File: src/rtl/coin_acceptor.sv
// rtl/coin_acceptor.sv - two-channel debounced coin acceptor with inhibit-driven reject path
// Optional accepted-coin counters are compiled in when COIN_STATS_EN is defined.
module coin_acceptor #(
    parameter int DEB_CYCLES = 4
) (
    input  logic       clk,
    input  logic       rst,
    input  logic       coin05_raw,
    input  logic       coin10_raw,
    input  logic       inhibit,
    output logic [1:0] coins,
    output logic [1:0] reject,
    output logic [7:0] cnt05,
    output logic [7:0] cnt10
);

    // Channel index 0 is the 0.5 coin, index 1 the 1.0 coin, so a one-hot
    // issue vector doubles as the output coin code.
    localparam logic [7:0] DEB_LAST = 8'(DEB_CYCLES - 1);

    logic [1:0] raw;
    logic [1:0] sync1;
    logic [1:0] sync2;
    logic [1:0] stable;
    logic [1:0] settle;
    logic [1:0] rise;
    logic [1:0] pend;
    logic [1:0] issue;
    logic [7:0] deb_cnt [2];

    assign raw = {coin10_raw, coin05_raw};

    always_ff @(posedge clk) begin
        if (rst) begin
            sync1 <= '0;
            sync2 <= '0;
        end else begin
            sync1 <= raw;
            sync2 <= sync1;
        end
    end

    // settle: the differing level has now held for DEB_CYCLES cycles
    always_comb begin
        settle = '0;
        rise   = '0;
        for (int c = 0; c < 2; c++) begin
            settle[c] = (sync2[c] != stable[c]) && (deb_cnt[c] == DEB_LAST);
            rise[c]   = settle[c] && sync2[c];
        end
    end

    always_ff @(posedge clk) begin
        for (int c = 0; c < 2; c++) begin
            if (rst) begin
                stable[c]  <= 1'b0;
                deb_cnt[c] <= '0;
            end else if (sync2[c] == stable[c]) begin
                deb_cnt[c] <= '0;
            end else if (settle[c]) begin
                stable[c]  <= sync2[c];
                deb_cnt[c] <= '0;
            end else begin
                deb_cnt[c] <= deb_cnt[c] + 8'd1;
            end
        end
    end

    // 1.0 coin wins; the 0.5 coin stays pending for the next cycle.
    always_comb begin
        issue = 2'b00;
        if (pend[1]) begin
            issue = 2'b10;
        end else if (pend[0]) begin
            issue = 2'b01;
        end
    end

    always_ff @(posedge clk) begin
        if (rst) begin
            pend   <= '0;
            coins  <= 2'b00;
            reject <= 2'b00;
        end else begin
            pend   <= (pend & ~issue) | rise;
            coins  <= inhibit ? 2'b00 : issue;
            reject <= inhibit ? issue : 2'b00;
        end
    end

`ifdef COIN_STATS_EN
    logic [7:0] cnt05_q;
    logic [7:0] cnt10_q;

    always_ff @(posedge clk) begin
        if (rst) begin
            cnt05_q <= '0;
            cnt10_q <= '0;
        end else begin
            if (!inhibit && issue[0] && (cnt05_q != 8'hFF)) begin
                cnt05_q <= cnt05_q + 8'd1;
            end
            if (!inhibit && issue[1] && (cnt10_q != 8'hFF)) begin
                cnt10_q <= cnt10_q + 8'd1;
            end
        end
    end

    assign cnt05 = cnt05_q;
    assign cnt10 = cnt10_q;
`else
    assign cnt05 = '0;
    assign cnt10 = '0;
`endif

endmodule

File: config.mk
export PLATFORM = asap7
export DESIGN_NAME = coin_acceptor
export DESIGN_NICKNAME = d
export VERILOG_FILES = /design/src/rtl/coin_acceptor.sv
export SDC_FILE = /design/constraint.sdc
export NUM_CORES = 1
export LEC_CHECK = 0
export BUFFER_PORTS_ARGS = -buffer_cell BUFx2_ASAP7_75t_R
export CORE_MARGIN = 1
export CORE_UTILIZATION = 35
export CORNER = WC
export DETAILED_ROUTE_END_ITERATION = 16
export SYNTH_ARGS = -nofsm -noshare
export SYNTH_HDL_FRONTEND = slang
export SYNTH_SLANG_ARGS = --single-unit
File: constraint.sdc
# times in ps, capacitances in fF
create_clock -name clk -period 362 [get_ports clk]
set_input_delay 18.1 -clock clk [delete_from_list [all_inputs] [get_ports clk]]
set_output_delay 18.1 -clock clk [all_outputs]
set_load 5 [all_outputs]
# After elaboration in Yosys (flattened, before gate mapping)
# Memories as Yosys holds them, arrays and structs flattened.
# Cells that the tools add are included.
# totals
inputBits	5
memories	1
ram_bits	16
regBits	12
word_cells	68
output_inout_bits	20
# op_classes
bitwise	12
n_eq_ne	6
addsub	2
mux	32
reduce_logical	8
# mem_list
name	words	word_bits	rd	rd_ports_with_merged_regs	write_ports	line	source
deb_cnt	2	8	2	0	2	29	logic [7:0] deb_cnt [2];
# ops
op	n
two-way mux 8 bit	6
two-way mux 1 bit	25
adder 8 x 1 -> 8 bit, second input constant	2
== test 8 x 2 -> 1 bit, second input constant	2
OR 1 bit	6
logical AND 1 bit	4
AND reduction 2 bit	2
OR reduction 2 bit	2
inverter 1 bit	3
bitwise AND 2 bit	1
== test 1 bit	2
two-way mux 2 bit	1
!= test 1 bit	2
inverter 2 bit	1
OR 2 bit	1

# Depth between registers and ports, before layout
# Gate-level depths: netlist of the first run.
# An unclocked memory read counts as a cell.
# logic_depth
word_depth	9
mapped_depth	4
depth_no_buf	3

# Least setup slack after synthesis of the first run
# Ideal clock, no wire load.
# synth_path
kind	register -> register
from	memory deb_cnt[1][1]
to	memory deb_cnt[1][5]
stages_incl_launch_ff	4
setup_ps	30.0
slack_ps	46.8
required_ps	332.0
arrival_time_ps	285.2
path_buffers	0
period_less_slack_ps	315.2
cell_sequence	DFFHQNx1 -> OR5x1 -> XOR2x2 -> AND3x1
# synth_rtl
element	line
start: declaration	29

==> results of run 1 <==
per-stage QoR:
stage               cell area, um2  worst slack (ps)
finish                        20.1              21.2
global route                  20.1              22.2
CTS                           20.1              26.9
detailed placement            19.2              33.1
global placement              19.2              39.2
floorplan                     18.5              46.8
final cells by class:
cell class	count	area, um2
Inverter	11	0.481
Fill cell	244	29.6
Multi-Input combinational cell	71	7.57
Tie cell	16	0.700
Timing Repair Buffer	19	1.39
Tap cell	52	1.52
Clock buffer	3	0.219
Sequential cell	28	8.16
Clock inverter	1	0.0729
tightest hold or removal path, stage by stage:
cell and delay, ps:
BUFx2 23, BUFx2 26, BUFx2 26, AND2x2 27
cells in the mapped netlist:
cell,count
AND4x2,3
NAND3x1,2
AND2x2,7
OR4x2,1
NOR2x1,6
OA21x2,1
OR3x1,10
BUFx2,16
NAND2x1,4
AND5x1,1
TIELOx1,1
AOI211x1,2
XOR2x2,6
INVx1,11
OR4x1,2
BUFx6f,2
AND3x1,6
OAI21x1,6
OR5x1,2
AND4x1,12
BUFx3,1
DFFHQNx1,28
cell families after synthesis:
| kind of cell | count (synthesis) | synth area share (%) |
|---|---|---|
| compound gates | 9 | 6.47 |
| flops | 28 | 45.9 |
| buf+inv | 30 | 11.4 |
| simple gates | 56 | 30.6 |
| other cells | 1 | 0.246 |
| xor+xnor | 6 | 5.41 |
flip-flops by register name, summed over array words and instances (netlist names):
name,cells
sync1,2
sync2,2
deb_cnt,16
pend,2
coins,2
reject,2
stable,2
path summary, 6_finish.rpt:
check / start / to / slack [ps]
min: coin05_raw / sync1[0] / 10
max: deb_cnt[0][1] / deb_cnt[0][5] / 21
max reg2reg: deb_cnt[0][1] / deb_cnt[0][5] / 21
min reg2reg: sync1[1] / sync2[1] / 62
metal layers:
layer,part of all wire (%),routed length [um]
M2,39,101
M3,51,132
M6,0,0
M7,0,0
M4,4.6,12
M5,6.1,16
power by group through the flow:
stage	logic [W]	registers [W]	clock network, W
3_5_place_dp	0.00000767	0.0000758	0
6_report	0.00000906	0.0000729	0.0000288
2_1_floorplan	0.00000967	0.0000756	0
4_1_cts	0.00000894	0.0000729	0.0000295
3_3_place_gp	0.00000764	0.0000758	0
5_1_grt	0.00000943	0.0000730	0.0000314
==> impl_metrics.yaml, run 1 <==
sta:
  setup_viol: 0
  final_hold_viol_count: 0
  layout_min_cycle_time_ps: 341
  clock.fmax_mhz: 2930
  setup_tns_ps: 0
  maxSlewHeadroom_pct: 65.1
  fin_crit_sh_pct: 94.1
  holdWs_ps: 9.91
  rsz0062_at_grt: "no"
  finClkSkew_ps: 7.60
  slew_viol_final: 0
  tightest_slew_ps: 112
global_route:
  use_m4_pct: 1.58
  grt.busiest_layer: "M3"
  grt_first_pass_wirelength_um: 434
  grt_overflow: 0
  m2_usage_pct: 7.50
  grt_pass1_vias: 1114
  grt_start_max_net_pins: 17
  use_m3_pct: 8.17
  grtUsageTotal_pct: 3.90
floorplanning:
  io_pins: 25
  core_um2: 49.7
  die_x_um: 9.13
  start_util_pct: 35.8
  die-area_um2: 83.4
  rows: 26
  die_h_um: 9.13
setup_path:
  worstSetupPathType: "reg -> reg"
  cp_cell_sequence: "OR5x1 -> XOR2x2 -> AND3x1"
  cp_top_family: "simple AND/OR/NAND/NOR gates"
  worstPathArrival_ps: 397
  crit_fanout: 6
  path_buf_inv: 0
  start_kind: "flop"
  cp_slowest_cell: "DFFHQNx1"
  required_ps: 418
  crit_path_end_kind: "flop"
  cpPeakStageDelay_ps: 122
  reg2reg_depth: 3
  cp_num_cells: 3
finish:
  n_antenna_cell: 0
  syn_to_final_growth_pct: 12.9
  post-route-util_pct: 40.5
  layout.cells.non_filler: 201
  layout_common_cells: "DFFHQNx1, BUFx2, TIELOx1"
  final_common_cell: "DFFHQNx1"
  drive_above_1_share_pct: 27.5
  final_nets: 155
yosys:
  yosys_register_bits: 28
  avgSynthCellArea_um2: 0.137
  synth_seq_area_share_pct: 45.9
  synth.distinct_cells: 22
  synth_top_area_share_pct: 45.9
  synthTopCellsByArea: "DFFHQNx1, AND4x1, BUFx2, XOR2x2, OR3x1"
  yosysWarnings: 1
  syn_inst: 130
  syn-cell-area_um2: 17.8
  yosysTopAreaCell: "DFFHQNx1"
power_and_ir_drop:
  p_sw_w: 0.0000280
  pwr_density_cell_nw_per_um2: 5510
  switching_share_pct: 25.3
  finalPower_w: 0.000111
  peakVddDrop_mv: 1.41
  p_leak_nw: 227
  comb_power_share_pct: 8.2
  clockPowerShare_pct: 26.0
  seqPwrFrac_pct: 65.8
  internal-power_w: 0.0000825
detailed_routing:
  drc: 0
  drt_iter0_drc: 14
  vias: 1109
  first_pass_iters: 3
  via_per_inst: 5.52
  wirelength_um: 261
  antenna_left: 0
  wl_per_cell_um: 1.30
placement:
  routabilityCongestion: 0.483
  dpl.hpwl_um: 202
  io_buffers: 8
  dp_cells: 188
cts:
  cts_resized: 0
  cts.path.max_buffers: 2
  cts_sinks: 28
  cts-root-buf: "BUFx2"
  numCtsBuffers: 3
  clk_latency_ps: 76
  cts_tree: "built"
  clkTransAtPathRegs_ps: 72
  holdBufCountCts: 9
  htree_levels: 1
  post-cts-setup-buffers: 0
flow_run:
  maxCapViolCount: 0
status:
  status: "finished clean"
worst_hold_path:
  hold_depth: 4
  hold_class: "in -> reg"
Power figures use the tool's default switching activity.
==> run 2: changes to the inputs <==
--- a/config.mk
+++ b/config.mk
@@ -5,9 +5,10 @@
 export SDC_FILE = /design/constraint.sdc
 export NUM_CORES = 1
 export LEC_CHECK = 0
+export ABC_AREA = 1
 export BUFFER_PORTS_ARGS = -buffer_cell BUFx2_ASAP7_75t_R
 export CORE_MARGIN = 1
-export CORE_UTILIZATION = 35
+export CORE_UTILIZATION = 36
 export CORNER = WC
 export DETAILED_ROUTE_END_ITERATION = 16
 export SYNTH_ARGS = -nofsm -noshare
==> impl_metrics.yaml, run 2 <==
status:
  status: "finished clean"
finish:
  fill_cells: 264
  largest_reg_flops: 16
  final_nets: 177
  layout_common_cells: "DFFHQNx1, NOR2x1, BUFx2"
  final_common_cell: "DFFHQNx1"
  syn_to_final_growth_pct: 13.6
  n_antenna_cell: 0
  layout.cells.non_filler: 225
  regMostFlops: "deb_cnt"
  drive_above_1_share_pct: 26.9
  fin_area_um2: 22.3
yosys:
  yosysMostFrequentCell: "DFFHQNx1"
  yosysWarnings: 1
  synthTopCellsByCount: "DFFHQNx1, NOR2x1, INVx1"
  synth_seq_area_share_pct: 41.6
  yosys_register_bits: 28
  async_flop_share_pct: 0
  synthTopCellsByArea: "DFFHQNx1, NOR2x1, XOR2x2, BUFx2, NAND2x1"
  avgSynthCellArea_um2: 0.131
  syn-cell-area_um2: 19.6
  synth.distinct_cells: 21
  synth_top_area_share_pct: 41.6
  yosysTopAreaCell: "DFFHQNx1"
  syn_inst: 150
  synth_ff_type: "DFFHQNx1"
sta:
  clock.fmax_mhz: 3100
  slew_viol_final: 0
  setup_slack_ps: 39.5
  maxSlewHeadroom_pct: 57.7
  rsz0062_at_grt: "no"
  setup_tns_ps: 0
  layout_min_cycle_time_ps: 322
  final_hold_viol_count: 0
  finClkSkew_ps: 10.1
  fin_crit_sh_pct: 89.1
  setup_viol: 0
  tightest_slew_ps: 135
detailed_routing:
  via_per_inst: 4.80
  drc: 0
  routed-wl-m4_um: 19
  wirelength_um: 255
  vias: 1081
  drt-m2-wl_um: 97
  drt_iter0_drc: 5
  wl_m3_um: 126
  antenna_left: 0
  first_pass_iters: 2
  wl_per_cell_um: 1.13
global_route:
  grt_start_max_net_pins: 17
  grt_overflow: 0
  grtUsageTotal_pct: 3.96
  grt_pass1_vias: 1130
  grt_first_pass_wirelength_um: 457
power_and_ir_drop:
  finalPower_w: 0.000112
  p_leak_nw: 239
  pwr_density_cell_nw_per_um2: 5040
  peakVddDrop_mv: 1.31
worst_hold_path:
  hold_class: "in -> reg"
cts:
  htree_levels: 1
  clkTransAtPathRegs_ps: 77
  post-cts-setup-buffers: 0
  cts_tree: "built"
  numCtsBuffers: 3
  cts.path.max_buffers: 2
  cts_sinks: 28
  clk_latency_ps: 79
  cts-root-buf: "BUFx2"
placement:
  dp_slack_ps: 48.4
  placed_cell_area_um2: 21.3
  dpl.hpwl_um: 198
  routabilityCongestion: 0.497
  dp_cells: 211
  io_buffers: 8
setup_path:
  start_kind: "flop"
  worstPathArrival_ps: 381
  required_ps: 421
  crit_path_end_kind: "flop"
  worstSetupPathType: "reg -> reg"
  crit_fanout: 7
floorplanning:
  die-area_um2: 88.0
  rows: 27
  die_h_um: 9.38
  die_x_um: 9.38
  start_util_pct: 36.7
  core_um2: 53.5
  io_pins: 25
flow_run:
  maxCapViolCount: 0
[run 2: path summary, 6_finish.rpt]
kind,startpoint,endpoint,slack (ps),cells past startpoint
worst max-delay path,deb_cnt[0][0],deb_cnt[0][7],40,6
worst min-delay path,coin10_raw,sync1[1],7,4
worst max register to register,deb_cnt[0][0],deb_cnt[0][7],40,6
worst min register to register,sync1[0],sync2[0],71,1
[run 2: what timing repair did]
action / in CTS / in global routing
endpoints found under the hold margin: 10 / 0
hold buffers: 10 / 0
resized for setup: 0 / 0
[run 2: critical path, cell delays in order (launching register included)]
cell      delay [ps]
DFFHQNx1         113
NOR2x2            36
INVx1             29
NOR2x1            28
NAND2x2           34
NAND3x2           37
AOI21x1           26
[run 2: where the power goes]
group,switching (W),internal (W)
registers,0.000000480,0.0000722
logic,0.00000712,0.00000268
clock network,0.0000218,0.00000779
total,0.0000294,0.0000827
[run 2: logic make-up after synthesis]
group | Yosys count | share of synthesized area [%]
DFF | 28 | 41.6
buffers and inverters | 38 | 11.1
xor gates and xnor gates | 10 | 8.17
AOI/OAI and AO/OA | 11 | 6.39
other | 1 | 0.223
and+or+nand+nor | 62 | 32.5
[run 2: routing by layer]
layer / part of all wire, % / track usage (%)
M3: 49 / 8.50
M4: 7.5 / 1.88
M2: 38 / 7.28
M5: 4.7 / 1.52
M6: 0 / 0
M7: 0 / 0
[run 2: layout make-up]
cell class | count | area [um2] | share of cell area (%)
Multi-Input combinational cell | 83 | 9.23 | 41.4
Sequential cell | 28 | 8.16 | 36.6
Tap cell | 54 | 1.57 | 7.06
Timing Repair Buffer | 19 | 1.39 | 6.21
Inverter | 21 | 0.948 | 4.25
Tie cell | 16 | 0.700 | 3.14
Clock buffer | 3 | 0.219 | 0.981
Clock inverter | 1 | 0.0729 | 0.327
[run 2: through the flow]
step | hold slack (ps) | util, %
final | 6.75 | 41.6
after global routing | 3.51 | 41.6
after CTS | 5.61 | 41.6
after detailed placement | 51.0 | 39.7
after global placement | 51.4 | 39.7
after floorplan | 10.9 | -
==> run 3: changes to the inputs <==
--- a/config.mk
+++ b/config.mk
@@ -6,10 +6,12 @@
 export NUM_CORES = 1
 export LEC_CHECK = 0
 export ABC_AREA = 1
+export ABC_CLOCK_PERIOD_IN_PS = 362
 export BUFFER_PORTS_ARGS = -buffer_cell BUFx2_ASAP7_75t_R
-export CORE_MARGIN = 1
+export CORE_MARGIN = 2
 export CORE_UTILIZATION = 36
 export CORNER = WC
+export CTS_BUF_LIST = BUFx2_ASAP7_75t_R BUFx4_ASAP7_75t_R BUFx8_ASAP7_75t_R
 export DETAILED_ROUTE_END_ITERATION = 16
 export SYNTH_ARGS = -nofsm -noshare
 export SYNTH_HDL_FRONTEND = slang
==> impl_metrics.yaml, run 3 (synthesis results as in run 2) <==
cts:
  cts.path.max_buffers: 2
  htree_levels: 1
  cts_sinks: 28
  clkTransAtPathRegs_ps: 67
  numCtsBuffers: 3
  cts-root-buf: "BUFx2"
  clk_latency_ps: 75
  cts_resized: 0
  cts_tree: "built"
floorplanning:
  die_h_um: 11.4
  core_um2: 51.2
  start_util_pct: 38.3
  rows: 26
  io_pins: 25
  die_x_um: 11.4
  die-area_um2: 130
global_route:
  grtUsageTotal_pct: 2.76
  grt_first_pass_wirelength_um: 459
  grt_overflow: 0
  grt_start_max_net_pins: 15
  grt_pass1_vias: 1104
finish:
  largest_reg_flops: 16
  n_antenna_cell: 0
  final_nets: 177
  syn_to_final_growth_pct: 12.9
  regMostFlops: "deb_cnt"
  layout_common_cells: "DFFHQNx1, NOR2x1, BUFx2"
  drive_above_1_share_pct: 26.5
  final_common_cell: "DFFHQNx1"
sta:
  rsz0062_at_grt: "no"
  tightest_slew_ps: 136
  finClkSkew_ps: 7.96
  final_hold_viol_count: 0
  slew_viol_final: 0
  fin_crit_sh_pct: 88.0
  setup_slack_ps: 43.4
  setup_viol: 0
  setup_tns_ps: 0
  layout_min_cycle_time_ps: 319
  maxSlewHeadroom_pct: 57.5
  clock.fmax_mhz: 3140
detailed_routing:
  drt-m2-wl_um: 101
  routed-wl-m4_um: 22
  via_per_inst: 4.81
  wl_m3_um: 140
  wirelength_um: 276
  vias: 1068
  first_pass_iters: 3
  antenna_left: 0
  drt_iter0_drc: 7
  wl_per_cell_um: 1.24
  drc: 0
setup_path:
  crit_path_end_kind: "flop"
  crit_fanout: 7
  cp_cell_sequence: "NOR2x2 -> INVx1 -> NOR2x1 -> NAND2x2 -> NAND3x2 -> AOI21x1"
  cp_slowest_cell: "DFFHQNx1"
  start_kind: "flop"
  worstPathArrival_ps: 377
  cpPeakStageDelay_ps: 112
  worstSetupPathType: "reg -> reg"
  required_ps: 421
worst_hold_path:
  hold_class: "in -> reg"
status:
  status: "finished clean"
power_and_ir_drop:
  p_leak_nw: 238
  peakVddDrop_mv: 1.14
  pwr_density_cell_nw_per_um2: 4910
placement:
  dp_slack_ps: 47.7
  routabilityCongestion: 0.527
  dpl.hpwl_um: 226
  io_buffers: 8
flow_run:
  maxCapViolCount: 0
-- run 3: changes by cell type in the layout (fill, tap and decap cells not counted), sizes merged --
cell,change
INV,-1
-- run 3: power breakdown --
part           leakage, nW  switching, W  internal, W
Clock                 2.83     0.0000194   0.00000676
Combinational          164    0.00000715   0.00000267
Sequential            71.4   0.000000473    0.0000721
Total                  238     0.0000270    0.0000816
-- run 3: per-layer routing --
metal	up-vias	part of all wire (%)	track usage (%)
M1	465	-	-
M2	546	37	5.03
M3	38	51	5.84
M4	19	8.0	1.71
M5	0	4.0	0.815
M6	0	0	0
M7	-	0	0
-- run 3: stage by stage --
stage | hold WS [ps] | util (%) | total power [W] | area (um2) | instances
CTS | 11.4 | 43.3 | 0.000110 | 22.2 | 222
floorplan | 10.9 | - | 0.0000853 | 20.3 | 165
global placement | 48.2 | 41.5 | 0.0000841 | 21.2 | 209
detailed placement | 48.0 | 41.5 | 0.0000841 | 21.2 | 209
global route | 11.7 | 43.3 | 0.000112 | 22.2 | 222
finish | 15.6 | 43.3 | 0.000109 | 22.2 | 222
-- run 3: path summary, 6_finish.rpt --
kind                 startpoint            end  slack, ps  depth (start not counted)
setup / recovery  deb_cnt[0][0]  deb_cnt[0][7]         43                          6
hold / removal       coin05_raw       sync1[0]         16                          4
setup reg to reg  deb_cnt[0][0]  deb_cnt[0][7]         43                          6
hold reg to reg        sync1[1]       sync2[1]         71                          1
-- run 3: layout make-up --
| type | instances | area [um2] |
|---|---|---|
| fillers | 259 | 29.0 |
| tie cells | 16 | 0.700 |
| inverters | 21 | 0.948 |
| clock buffers | 3 | 0.219 |
| well taps | 52 | 1.52 |
| multi-input cells | 83 | 9.23 |
| flip-flops and latches | 28 | 8.16 |
| repair buffers | 19 | 1.39 |
-- run 3: what timing repair did --
| action | CTS | global route |
|---|---|---|
| setup buffers | 0 | 0 |
| hold buffers | 10 | 0 |
| endpoints found under the hold margin | 10 | 0 |
-- run 3: worst max-delay path: cells and delay by family (launching register included) --
| family | cells | cell delay (ps) |
|---|---|---|
| AO/OA/AOI/OAI | 1 | 25 |
| flip-flops | 1 | 112 |
| buffers and inverters | 1 | 29 |
| AND/OR/NAND/NOR | 4 | 136 |
